File: src/rtl/stack_upstream_rx.sv
// Upstream receive port: accepts manager beats, buffers them in a FIFO with a registered head,
// and reports packet count. Define STU_RX_PROTOCOL_CHECK_EN to enable the SOM/MOM/EOM framing checker.
module stack_upstream_rx #(
  parameter int DATA_W = 64,
  parameter int OOB_W  = 32,
  parameter int TYPE_W = 2,
  parameter int DEPTH  = 8
) (
  input  logic              clk,
  input  logic              reset_poweron,
  input  logic              mgr__stu__valid,
  input  logic [1:0]        mgr__stu__cntl,
  input  logic [TYPE_W-1:0] mgr__stu__type,
  input  logic [DATA_W-1:0] mgr__stu__data,
  input  logic [OOB_W-1:0]  mgr__stu__oob_data,
  output logic              stu__mgr__ready,
  output logic              stu__cns__valid,
  output logic [1:0]        stu__cns__cntl,
  output logic [TYPE_W-1:0] stu__cns__type,
  output logic [DATA_W-1:0] stu__cns__data,
  output logic [OOB_W-1:0]  stu__cns__oob_data,
  input  logic              cns__stu__ready,
  output logic [15:0]       stu__sys__pktCount,
  output logic              stu__sys__frameErr,
  output logic              stu__sys__empty
);
  localparam int PTR_W = $clog2(DEPTH);
  localparam int CNT_W = PTR_W + 1;
  localparam int ENT_W = 2 + TYPE_W + DATA_W + OOB_W;

  logic [ENT_W-1:0] mem [DEPTH];
  logic [ENT_W-1:0] head_q, head_d, in_entry;
  logic [PTR_W-1:0] wr_ptr_q, wr_ptr_d, rd_ptr_q, rd_ptr_d;
  logic [CNT_W-1:0] count_q, count_d, remain;
  logic [15:0]      pkt_count_q, pkt_count_d;
  logic             ready_q, accept, push, pop, out_valid;

  assign in_entry  = {mgr__stu__cntl, mgr__stu__type, mgr__stu__data, mgr__stu__oob_data};
  assign accept    = mgr__stu__valid & ready_q;
  assign out_valid = (count_q != '0);
  assign pop       = out_valid & cns__stu__ready;

`ifdef STU_RX_PROTOCOL_CHECK_EN
  localparam logic [1:0] CNTL_MOM     = 2'b00;
  localparam logic [1:0] CNTL_SOM     = 2'b01;
  localparam logic [1:0] CNTL_EOM     = 2'b10;
  localparam logic [1:0] CNTL_SOM_EOM = 2'b11;

  typedef enum logic {IDLE = 1'b0, IN_PKT = 1'b1} frame_state_e;
  frame_state_e state_q, state_d;
  logic         frame_err_q, frame_err_d, write_en;

  always_comb begin
    state_d     = state_q;
    frame_err_d = 1'b0;
    write_en    = accept;
    if (accept) begin
      unique case (state_q)
        IDLE: begin
          unique case (mgr__stu__cntl)
            CNTL_SOM:     state_d = IN_PKT;
            CNTL_SOM_EOM: state_d = IDLE;
            default: begin
              // Continuation beat with no open packet: consume it but never store it.
              write_en    = 1'b0;
              frame_err_d = 1'b1;
            end
          endcase
        end
        IN_PKT: begin
          unique case (mgr__stu__cntl)
            CNTL_MOM:     state_d = IN_PKT;
            CNTL_EOM:     state_d = IDLE;
            CNTL_SOM:     frame_err_d = 1'b1;
            default: begin
              frame_err_d = 1'b1;
              state_d     = IDLE;
            end
          endcase
        end
        default: state_d = IDLE;
      endcase
    end
  end

  always_ff @(posedge clk or negedge reset_poweron) begin
    if (!reset_poweron) begin
      state_q     <= IDLE;
      frame_err_q <= 1'b0;
    end else begin
      state_q     <= state_d;
      frame_err_q <= frame_err_d;
    end
  end

  assign push               = write_en;
  assign stu__sys__frameErr = frame_err_q;
`else
  assign push               = accept;
  assign stu__sys__frameErr = 1'b0;
`endif

  always_comb begin
    rd_ptr_d    = rd_ptr_q + PTR_W'(pop);
    wr_ptr_d    = wr_ptr_q + PTR_W'(push);
    count_d     = count_q + CNT_W'(push) - CNT_W'(pop);
    remain      = count_q - CNT_W'(pop);
    pkt_count_d = pkt_count_q + 16'(push & mgr__stu__cntl[1]);
    head_d      = head_q;
    // Refill the head when it is consumed or empty; bypass the incoming beat if nothing older is queued.
    if (pop || !out_valid) begin
      if (remain != '0) head_d = mem[rd_ptr_d];
      else if (push)    head_d = in_entry;
    end
  end

  always_ff @(posedge clk) begin
    if (push) mem[wr_ptr_q] <= in_entry;
  end

  always_ff @(posedge clk or negedge reset_poweron) begin
    if (!reset_poweron) begin
      head_q      <= '0;
      wr_ptr_q    <= '0;
      rd_ptr_q    <= '0;
      count_q     <= '0;
      pkt_count_q <= '0;
      ready_q     <= 1'b0;
    end else begin
      head_q      <= head_d;
      wr_ptr_q    <= wr_ptr_d;
      rd_ptr_q    <= rd_ptr_d;
      count_q     <= count_d;
      pkt_count_q <= pkt_count_d;
      // Two spare entries cover the beat the manager may launch before seeing ready fall.
      ready_q     <= (count_d <= CNT_W'(DEPTH - 2));
    end
  end

  assert property (@(posedge clk) disable iff (!reset_poweron) !(push && count_q == CNT_W'(DEPTH)));

  assign {stu__cns__cntl, stu__cns__type, stu__cns__data, stu__cns__oob_data} = head_q;
  assign stu__cns__valid    = out_valid;
  assign stu__sys__empty    = !out_valid;
  assign stu__mgr__ready    = ready_q;
  assign stu__sys__pktCount = pkt_count_q;
endmodule

File: config.mk
export PLATFORM = asap7
export DESIGN_NAME = stack_upstream_rx
export DESIGN_NICKNAME = d
export VERILOG_FILES = /design/src/rtl/stack_upstream_rx.sv
export SDC_FILE = /design/constraint.sdc
export NUM_CORES = 1
export LEC_CHECK = 0
export BUFFER_PORTS_ARGS = -buffer_cell BUFx2_ASAP7_75t_R
export CORE_ASPECT_RATIO = 1.4
export CORE_UTILIZATION = 45
export CORNER = BC
export CTS_CLUSTER_SIZE = 20
export DETAILED_ROUTE_END_ITERATION = 12
export GPL_ROUTABILITY_DRIVEN = 0
export GPL_TIMING_DRIVEN = 1
export HOLD_SLACK_MARGIN = 8.0
export PLACE_DENSITY = 0.72
export SYNTH_ARGS = -nofsm -noshare
export SYNTH_HDL_FRONTEND = slang
export SYNTH_SLANG_ARGS = --single-unit
File: constraint.sdc
# times in ps, capacitances in fF
create_clock -name clk -period 250 [get_ports clk]
set_clock_uncertainty 20 [all_clocks]
set_input_delay 50 -clock clk [delete_from_list [all_inputs] [get_ports clk]]
set_output_delay 50 -clock clk [all_outputs]
set_load 0.5 [all_outputs]
**After elaboration in Yosys (flattened, before gate mapping)**

Memory sizes are Yosys's and may differ from the RTL's.
Index checks and enable logic that the tools add are counted.

- RAM bits: 800
- Input bits: 104
- Register bits after elaboration: 127
- Memories kept: 1
- Logic and storage cells: 27

- Order comparisons: 1
- Add/subtract/negate cells: 6
- Bitwise logic cells: 3
- Mux-type cells: 4
- Reduce and logical (&&, ||, !) cells: 6

Memory list:

| memory | words | bits a word | rd ports | clocked after memory_dff | write ports | line | source |
|---|---|---|---|---|---|---|---|
| mem | 8 | 100 | 1 | 0 | 1 | 31 | `logic [ENT_W-1:0] mem [DEPTH];` |

Operators with widths:

| operator | count |
|---|---|
| $mux W100 | 2 |
| $add A16 B1 Y16 | 1 |
| $reduce_bool A4 Y1 | 2 |
| $sub A4 B1 Y4 | 2 |
| $add A3 B1 Y3 | 2 |
| $add A4 B1 Y4 | 1 |
| $le A4 B3 Y1 const B | 1 |
| $and A1 B1 Y1 | 3 |
| $mux W1 | 2 |
| $reduce_and A2 Y1 | 1 |
| $reduce_bool A2 Y1 | 1 |
| $logic_not A1 Y1 | 1 |
| $logic_or A1 B1 Y1 | 1 |

**Depth between registers and ports, before layout**

Gate-level depths: netlist (run 1).

- Word-level depth: 6
- Depth in mapped cells: 10
- Depth with buffers taken out: 8

**Worst setup path after synthesis (run 1)**

OpenSTA, ideal clock, no wires.

- Path type: register to register
- Start point: reg count_q[1]
- End point: reg head_q[37]
- Required time: 215.2 ps
- Stages on the path, launching flop included: 10
- Arrival: 230.9 ps
- Clock period less this slack: 265.6 ps
- Setup slack: -15.6 ps
- Cell sequence: DFFASRHQNx1 -> AND4x1 -> BUFx6f -> OAI21x1 -> AND3x1 -> BUFx3 -> BUFx4f -> AO222x2 -> AOI21x1 -> OA31x2

RTL lines:

| item | line | source |
|---|---|---|
| from (decl) | 34 | `logic [CNT_W-1:0] count_q, count_d, remain;` |
| from (signal assigned) | 133 | `count_q <= count_d;` |
| $reduce_bool A4 Y1 | 40 | `assign out_valid = (count_q != '0);` |
| $logic_not A1 Y1 | - |  |
| via stu__sys__empty | 25 | `output logic stu__sys__empty` |
| $logic_or A1 B1 Y1 | 111 | `if (pop \|\| !out_valid) begin` |
| $reduce_and A2 Y1 (no source line) | - |  |
| to (signal assigned) | 123 | `head_q <= '0;` |
| to (signal assigned) | 130 | `head_q <= head_d;` |
| to (decl) | 32 | `logic [ENT_W-1:0] head_q, head_d, in_entry;` |

The timed path passes the listed nets, and every way through them passes these cells.
A chain may end at the register's enable or synchronous reset.

**Worst setup path after layout (run 1)**

- Start point: reg count_q[1]
- End point: reg head_q[52]

- Word-level cells in the longest chain between the ends: 6

RTL lines:

| item |
|---|
| parallel branches: the longest is 6 deep, another holds $mem_v2 Z8 W100 |

Several ways; the timed one is not identified.

==> results of run 1 <==
[flip-flops by register name (all words and copies together) (netlist names)]
signal              cells
stu__sys__pktCount     16
count_q                 4
head_q                100
mem                   800
rd_ptr_q                3
wr_ptr_q                3
stu__mgr__ready         1
[stage by stage]
stage	instances	setup slack (ps)	instance area (µm²)
2_1_floorplan	4841	-10.5	645
3_3_place_gp	5294	-35.9	675
3_5_place_dp	5294	-37.5	675
4_1_cts	5877	-23.4	742
5_1_grt	5918	-39.2	749
6_report	5918	-36.8	749
[worst paths after layout]
path	cells past startpoint	slack (ps)	endpoint	start
min reg2reg	2	23	stu__sys__pktCount[15]	stu__sys__pktCount[15]
min in group asynchronous	5	20	head_q[70]	reset_poweron
max reg2reg	9	-37	head_q[52]	count_q[1]
max	9	-37	head_q[52]	count_q[1]
max in group asynchronous	6	106	head_q[8]	reset_poweron
min	5	16	mem[4][11]	mgr__stu__oob_data[11]
[worst max-delay path, stage by stage (launching register included)]
cell	delay [ps]
DFFASRHQNx1	43
AND4x2	25
OAI21x1	19
BUFx6f	18
AOI21x1	11
BUFx6f	21
BUFx10	23
AO222x2	40
AOI21x1	10
OA21x2	17
[area by class of cell]
class                      count  area, µm²  area share [%]
timing repair buffer        1072        102            13.6
sequential                   927        281            37.6
inverter                     228       10.1            1.35
tap                          411       12.0            1.60
clock inverter                 4      0.656          0.0877
multi-input combinational   3056        311            41.6
tie                          128       5.60           0.748
clock buffer                  92       25.5            3.40
[synth_stat cells, types with 3 or more instances]
library cell	instances	area (µm²)
AND4x1	4	0.408
OR5x1	4	0.467
AO221x1	100	14.6
AOI22x1	99	14.4
OR2x2	104	9.10
AO31x2	64	14.9
BUFx6f	3	0.437
OA21x2	166	16.9
BUFx2	459	33.5
DFFHQNx1	800	233
AOI21x1	102	11.9
DFFASRHQNx1	127	48.1
OA31x2	37	8.09
INVx1	227	9.93
OR3x1	173	15.1
OR4x1	3	0.306
BUFx4f	10	1.17
AO222x2	100	17.5
AND2x2	172	15.0
NAND2x1	105	9.19
OAI21x1	5	0.583
NOR2x1	809	70.8
XNOR2x2	20	3.21
BUFx3	32	2.80
AO21x1	937	82.0
AND3x1	42	3.67
[power breakdown]
| group | leakage, µW | internal, µW | switching [µW] |
|---|---|---|---|
| combinational | 0.286 | 9990 | 7950 |
| clock | 0.0257 | 2970 | 2010 |
| sequential | 0.137 | 11000 | 2190 |
[timing repair]
action,CTS,global route
hold buffers,447,0
gates cloned,13,7
setup endpoints to repair,104,178
hold endpoints to repair,990,0
pin swaps,12,40
setup buffers,27,34
resized for setup,71,41
[logic make-up after synthesis]
group / synth area share, %
adders and majority gates: 0.0320
and+or+nand+nor: 19.5
buffers and inverters: 7.49
other: 0.0137
AOI/OAI and AO/OA: 28.4
DFF: 44.1
xor gates and xnor gates: 0.555
[per-layer routing]
layer,track usage (%),vias up,routed length [µm]
M1,-,17400,-
M2,27.0,25400,5750
M3,25.4,2875,8100
M4,2.17,281,1750
M5,1.89,0,352
M6,0,0,0
M7,0,-,0
==> impl_metrics.env, run 1 <==
export IMPL_setup_viol=110
export IMPL_grt_pass1_wl_mm=23.5
export IMPL_status="complete, but fails checks"
export IMPL_fin_crit_sh_pct=115
export IMPL_route_detailed_drc=0
export IMPL_finalWorstSetupSlack_ps=-36.8
export IMPL_clock_latency_ps=77
export IMPL_grt_max_degree=102
export IMPL_layout_drive_gt1_share_pct=33.8
export IMPL_layout_min_cycle_time_ps=287
export IMPL_hold_path_class="in2reg"
export IMPL_slew_violations=0
export IMPL_h_tree_depth=2
export IMPL_fmax_mhz=3490
export IMPL_cts_made_buffers=52
export IMPL_fin_util_pct=53.1
export IMPL_maxCapViolCount=0
export IMPL_drtPass1Iterations=4
export IMPL_cp_max_fo=17
export IMPL_critical_path_arrival_ps=324
export IMPL_ant_nets=0
export IMPL_max_slew_worst_pin_slew_ps=156
export IMPL_rows=164
export IMPL_cellPowerDensity_nw_per_um2=48300
export IMPL_p_leak_uw=0.449
export IMPL_max_slew_margin_pct=51.4
export IMPL_netlist_instances=4715
export IMPL_wirelength_mm=15.9
export IMPL_grt_setup_unrepaired="yes"
export IMPL_io_buffer_count=222
export IMPL_core_um2=1410
export IMPL_syn_area_per_cell_um2=0.135
export IMPL_initial_utilization_pct=45.4
export IMPL_criticalPathCategory="reg2reg"
export IMPL_hold_violations=0
export IMPL_track_usage_pct=11.7
export IMPL_final_setup_tns_ps=-2356
export IMPL_ys_async_sr_fraction_pct=13.7
export IMPL_area_growth_synth_to_final_pct=17.2
export IMPL_cts_tree="built"
export IMPL_hold_slack_ps=16.2
export IMPL_clk_pin_slew_ps=15
export IMPL_p_total_uw=36100
export IMPL_die_area_um2=1580
export IMPL_violations="negative setup slack"
export IMPL_grt_pass1_vias=41200
export IMPL_required_ps=287
export IMPL_synthDistinctLibCells=37
export IMPL_diodes=0
export IMPL_final_cell_mix="AO21x1 (936), NOR2x1 (806), DFFHQNx1 (800)"
export IMPL_yosys_warnings=1
export IMPL_drt_initial_drc_count=1003
export IMPL_start_kind="flip-flop"
export IMPL_synth_top_flop_cell="DFFHQNx1"
export IMPL_cts_max_path_buffers=3
export IMPL_pin_count=224
export IMPL_finalNetCount=5570
export IMPL_layout_commonest_cell="AO21x1"
export IMPL_place_hpwl_mm=10.0
export IMPL_die_w_um=33.8
export IMPL_die_y_um=46.6
export IMPL_grt_overflow=0
export IMPL_max_vdd_ir_drop_mv=16.3
export IMPL_seq_area_frac_synth_pct=44.1
export IMPL_avgRoutedWirePerCell_um=2.69
export IMPL_via_per_inst=7.77
export IMPL_vias=46000
export IMPL_end_kind="flip-flop"
export IMPL_root_buffer="BUFx16f"
export IMPL_synth_area_um2=639
export IMPL_fill_cells=6789
export IMPL_synth_seq_cells=927
export IMPL_cts_sinks=927
(Power assumes the default switching activity.)
==> inputs of run 2 (changes only) <==
==> constraint.sdc (replaced) <==
# times in ps, capacitances in fF
create_clock -name clk -period 241 [get_ports clk]
set_clock_uncertainty 20 [all_clocks]
set_input_delay 48.2 -clock clk [delete_from_list [all_inputs] [get_ports clk]]
set_output_delay 48.2 -clock clk [all_outputs]
set_load 1 [all_outputs]
==> run 2 against run 1 <==
- the run still ends with negative setup slack unresolved
- register-to-register slack lost 5 ps
- global-route usage shrank 0.27 points
- count of clock-buffer cells in the layout is 4 lower
- via count increased by 0.46%
- design area is 0.42% higher
- die area is the same
- sequential power rose by 4%
- routed wire length hardly changed
- critical endpoint is now head_q[69]
- highest routed layer is now M6
==> impl_metrics.env, run 2 (synthesized netlist as in run 1, its figures left out) <==
export IMPL_layout_commonest_cell="AO21x1"
export IMPL_grt_pass1_wl_mm=23.0
export IMPL_drtPass1Iterations=7
export IMPL_slew_violations=0
export IMPL_core_um2=1410
export IMPL_grt_pass1_vias=40700
export IMPL_power_frac_comb_pct=49.2
export IMPL_fmax_mhz=3530
export IMPL_critical_path_arrival_ps=320
export IMPL_p_sw_uw=12500
export IMPL_criticalPathCategory="reg2reg"
export IMPL_root_buffer="BUFx16f"
export IMPL_diodes=0
export IMPL_grt_overflow=0
export IMPL_post_place_ws_ps=-37.4
export IMPL_route_detailed_drc=0
export IMPL_largest_reg_flops=800
export IMPL_grt_setup_unrepaired="yes"
export IMPL_clock_latency_ps=72
export IMPL_max_slew_worst_pin_slew_ps=231
export IMPL_cellPowerDensity_nw_per_um2=49300
export IMPL_max_vdd_ir_drop_mv=19.1
export IMPL_vias=46200
export IMPL_drt_initial_drc_count=1263
export IMPL_grt_max_degree=101
export IMPL_finalNetCount=5575
export IMPL_cts_sinks=927
export IMPL_ff2ff_setup_slack_ps=-42
export IMPL_p_total_uw=37100
export IMPL_end_kind="flip-flop"
export IMPL_start_kind="flip-flop"
export IMPL_avgRoutedWirePerCell_um=2.69
export IMPL_regMostFlops="mem"
export IMPL_hold_path_class="in2reg"
export IMPL_switching_share_pct=33.8
export IMPL_final_setup_tns_ps=-4173
export IMPL_p_int_uw=24500
export IMPL_h_tree_depth=2
export IMPL_m4_length_mm=1.67
export IMPL_wl_m3_mm=8.17
export IMPL_via_per_inst=7.81
export IMPL_hold_slack_ps=18.0
export IMPL_final_cell_mix="AO21x1 (936), DFFHQNx1 (800), NOR2x1 (797)"
export IMPL_die_y_um=46.6
export IMPL_multi_input_area_um2=311
export IMPL_final_cell_area_um2=752
export IMPL_fill_cells=6829
export IMPL_layout_min_cycle_time_ps=283
export IMPL_cts_max_path_buffers=3
export IMPL_maxCapViolCount=0
export IMPL_r2r_worst_path_cells=9
export IMPL_violations="negative setup slack"
export IMPL_min_path_cells=5
export IMPL_die_w_um=33.8
export IMPL_setup_viol=297
export IMPL_rows=164
export IMPL_crit_reg2reg_launch="count_q[2]"
export IMPL_finalWorstSetupSlack_ps=-42.2
export IMPL_fin_crit_sh_pct=117
export IMPL_power_frac_seq_pct=37.1
export IMPL_track_usage_pct=11.4
export IMPL_cts_tree="built"
export IMPL_r2r_end="head_q[69]"
export IMPL_pin_count=224
export IMPL_max_slew_margin_pct=27.7
export IMPL_worstHoldStart="mgr__stu__data[45]"
export IMPL_place_hpwl_mm=10.2
export IMPL_seqCellArea_um2=281
export IMPL_p_clk_share_pct=13.7
export IMPL_die_area_um2=1580
export IMPL_placed_cell_area_um2=678
export IMPL_initial_utilization_pct=45.4
export IMPL_wirelength_mm=15.9
export IMPL_cp_max_fo=15
export IMPL_status="complete, but fails checks"
export IMPL_area_growth_synth_to_final_pct=17.7
export IMPL_worstHoldEndpoint="mem[7][77]"
export IMPL_hold_violations=0
export IMPL_drt_m2_wl_mm=5.77
export IMPL_layout_drive_gt1_share_pct=33.9
export IMPL_io_buffer_count=222
export IMPL_ant_nets=0
export IMPL_p_leak_uw=0.458
export IMPL_clk_pin_slew_ps=16
export IMPL_cts_made_buffers=52
export IMPL_required_ps=278
[run 2: power by group through the flow]
stage / clock (µW) / combinational, µW / sequential [µW]
2_1_floorplan: 0 / 14200 / 13700
4_1_cts: 5110 / 17600 / 13700
3_5_place_dp: 0 / 17000 / 13900
5_1_grt: 5270 / 18900 / 13900
6_report: 5090 / 18200 / 13700
3_3_place_gp: 0 / 16900 / 13900
[run 2: layer usage]
metal | GRT usage, % | vias up | part of all wire (%)
M5 | 1.62 | 2 | 2.0
M2 | 26.7 | 25600 | 36
M7 | 0 | - | 0
M6 | 0 | 0 | 0.025
M4 | 1.77 | 256 | 10
M3 | 25.1 | 2964 | 51
M1 | - | 17400 | -
[run 2: worst max path at each step]
| stage | startpoint | slack, ps | end | cells after the start |
|---|---|---|---|---|
| floorplan | count_q[1] | -20 | head_q[19] | 9 |
| global placement | cns__stu__ready | -36 | head_q[75] | 10 |
| detailed placement | cns__stu__ready | -37 | head_q[75] | 10 |
| CTS | count_q[1] | -36 | stu__cns__valid | 5 |
| global route | count_q[1] | -42 | head_q[64] | 9 |
| finish | count_q[2] | -42 | head_q[69] | 9 |
[run 2: final cells by class]
| class | instances | share of cell area (%) |
|---|---|---|
| multi-input cells | 3056 | 41.4 |
| clock inverters | 1 | 0.0194 |
| repair buffers | 1077 | 14.1 |
| clock buffers | 88 | 3.36 |
| well taps | 411 | 1.59 |
| inverters | 228 | 1.34 |
| tie cells | 128 | 0.745 |
| flip-flops and latches | 927 | 37.4 |
[run 2: repair_timing]
item	4_1_cts	5_1_grt
gates resized for setup	30	131
setup endpoints to repair	111	430
hold endpoints to repair	1032	0
gates cloned	2	31
setup buffers	1	61
hold buffers	415	0
pin swaps	23	54
[run 2: critical path, cell delays in order, from the launching register on]
cell and delay (ps):
DFFASRHQNx1 43, AND4x2 32, BUFx3 16, OA31x2 22, BUFx10 19, BUFx12f 24
OR2x2 16, AO21x1 13, AND3x1 20, OA31x2 20
[run 2: stage by stage]
step | util (%) | std cells
final | 53.4 | 5916
after CTS | 52.3 | 5827
after global placement | 48.1 | 5320
after global routing | 53.4 | 5916
after detailed placement | 48.1 | 5320
after floorplan | - | 4841
==> inputs of run 3 (changes only) <==
--- a/config.mk
+++ b/config.mk
@@ -14,7 +14,7 @@
 export GPL_ROUTABILITY_DRIVEN = 0
 export GPL_TIMING_DRIVEN = 1
 export HOLD_SLACK_MARGIN = 8.0
-export PLACE_DENSITY = 0.72
+export PLACE_DENSITY_LB_ADDON = 0.3
 export SYNTH_ARGS = -nofsm -noshare
 export SYNTH_HDL_FRONTEND = slang
 export SYNTH_SLANG_ARGS = --single-unit
==> run 3 against run 2 <==
- the flow still finishes with violations (negative setup slack)
- flip-flop and latch count stayed put
- sequential power hardly changed
- final cell count is 0.95% higher
- non-clock buffer count is 53 higher
- global-route usage is 0.40 points higher
- register-to-register slack worse by 7 ps
- critical path type unchanged
- critical endpoint is now head_q[75]
==> impl_metrics.env, run 3 (synthesized netlist as in run 1, its figures left out) <==
export IMPL_crit_reg2reg_launch="count_q[2]"
export IMPL_fmax_mhz=3450
export IMPL_cellPowerDensity_nw_per_um2=49700
export IMPL_slew_violations=0
export IMPL_die_w_um=33.8
export IMPL_max_vdd_ir_drop_mv=14.8
export IMPL_grt_overflow=0
export IMPL_p_leak_uw=0.456
export IMPL_die_area_um2=1580
export IMPL_finalNetCount=5627
export IMPL_route_detailed_drc=0
export IMPL_h_tree_depth=2
export IMPL_cts_max_path_buffers=3
export IMPL_place_hpwl_mm=10.2
export IMPL_maxCapViolCount=0
export IMPL_io_buffer_count=222
export IMPL_grt_pass1_wl_mm=23.7
export IMPL_regMostFlops="mem"
export IMPL_cp_startpoint="count_q[2]"
export IMPL_diodes=0
export IMPL_clock_latency_ps=75
export IMPL_root_buffer="BUFx16f"
export IMPL_initial_utilization_pct=45.4
export IMPL_fin_crit_sh_pct=120
export IMPL_grt_setup_unrepaired="yes"
export IMPL_max_slew_worst_pin_slew_ps=147
export IMPL_dp_cells=5339
export IMPL_final_cell_mix="AO21x1 (936), NOR2x1 (806), DFFHQNx1 (800)"
export IMPL_track_usage_pct=11.8
export IMPL_start_kind="flip-flop"
export IMPL_multi_input_area_um2=311
export IMPL_ff2ff_setup_slack_ps=-49
export IMPL_ant_nets=0
export IMPL_wirelength_mm=16.0
export IMPL_layout_min_cycle_time_ps=290
export IMPL_violations="negative setup slack"
export IMPL_status="complete, but fails checks"
export IMPL_area_growth_synth_to_final_pct=18.1
export IMPL_cts_sinks=927
export IMPL_fin_util_pct=53.6
export IMPL_placed_cell_area_um2=679
export IMPL_final_cell_area_um2=754
export IMPL_hold_path_class="in2reg"
export IMPL_max_slew_margin_pct=54.0
export IMPL_drtPass1Iterations=4
export IMPL_worstSetupEndpoint="head_q[75]"
export IMPL_layout_drive_gt1_share_pct=34.5
export IMPL_end_kind="flip-flop"
export IMPL_finalWorstSetupSlack_ps=-48.8
export IMPL_via_per_inst=7.72
export IMPL_hold_violations=0
export IMPL_avgRoutedWirePerCell_um=2.68
export IMPL_critical_path_arrival_ps=326
export IMPL_vias=46100
export IMPL_finalNonFillerCells=5972
export IMPL_clk_pin_slew_ps=17
export IMPL_grt_max_degree=63
export IMPL_cts_tree="built"
export IMPL_die_y_um=46.6
export IMPL_fill_cells=6953
export IMPL_criticalPathCategory="reg2reg"
export IMPL_r2r_end="head_q[75]"
export IMPL_core_um2=1410
export IMPL_r2r_worst_path_cells=9
export IMPL_grt_pass1_vias=41100
export IMPL_cts_made_buffers=52
export IMPL_setup_viol=104
export IMPL_largest_reg_flops=800
export IMPL_rows=164
export IMPL_drt_initial_drc_count=929
export IMPL_layout_commonest_cell="AO21x1"
export IMPL_required_ps=277
export IMPL_seqCellArea_um2=281
export IMPL_cp_max_fo=10
export IMPL_pin_count=224
## run 3: cell types whose count changed in the layout (fill, tap and decap cells not counted), moves of 2 or more
| cell | change |
|---|---|
| AND3x1 | -2 |
| AND3x2 | -2 |
| AND3x4 | +3 |
| BUFx12f | -9 |
| BUFx2 | +46 |
| BUFx3 | +28 |
| BUFx4 | -5 |
| BUFx4f | -3 |
| NOR2x1 | +9 |
| NOR2x2 | -9 |
## run 3: where the power goes
part,total (µW),switching (µW),internal [µW]
combinational,18600,8280,10400
clock,5130,2070,3060
sequential,13700,2270,11500
## run 3: worst max-delay path, cell delays in order, from the launching register on
cell,delay [ps]
DFFASRHQNx1,43
AND4x2,35
BUFx6f,17
OR4x2,15
AOI21x1,14
BUFx6f,19
BUFx12f,23
AO222x2,32
AOI21x1,11
OA31x2,19
## run 3: area by class of cell
cell class	count	share of cell area, %
clock inverters	1	0.0464
repair buffers	1130	14.4
tie cells	128	0.742
flip-flops and latches	927	37.3
multi-input cells	3055	41.2
inverters	228	1.34
clock buffers	92	3.38
well taps	411	1.59
## run 3: timing repair
action | in CTS | in global routing
hold buffers | 458 | 0
gates cloned | 15 | 3
hold endpoints to repair | 1032 | 0
gates resized for setup | 135 | 18
pin swaps | 61 | 35
endpoints found under the setup margin | 109 | 231
setup buffers | 38 | 29
## run 3: through the flow
step	hold WS, ps	setup TNS (ps)	setup WS, ps	total power, µW
detailed placement	22.5	-6332	-46.1	30900
floorplan	11.3	-1895	-19.9	27900
finish	15.7	-4062	-48.8	37500
global route	13.6	-4208	-49.1	38500
CTS	8.15	-3485	-40.5	37300
global placement	21.7	-5543	-43.3	30800
## run 3: worst min path at each step
stage                                 startpoint                     end  cells past startpoint  slack, ps
after floorplan                    reset_poweron              count_q[0]                      0         11
after global placement    stu__sys__pktCount[15]  stu__sys__pktCount[15]                      2         22
after detailed placement  stu__sys__pktCount[15]  stu__sys__pktCount[15]                      2         22
after CTS                     mgr__stu__data[34]              mem[7][66]                      5          8
after global routing       mgr__stu__oob_data[8]               mem[7][8]                      5         14
final                         mgr__stu__data[43]              mem[7][75]                      5         16
## run 3: routing by layer
layer / routed length, µm / GRT usage, %
M7: 0 / 0
M6: 0 / 0
M5: 341 / 1.87
M4: 1620 / 2.32
M3: 8150 / 25.6
M2: 5890 / 27.3
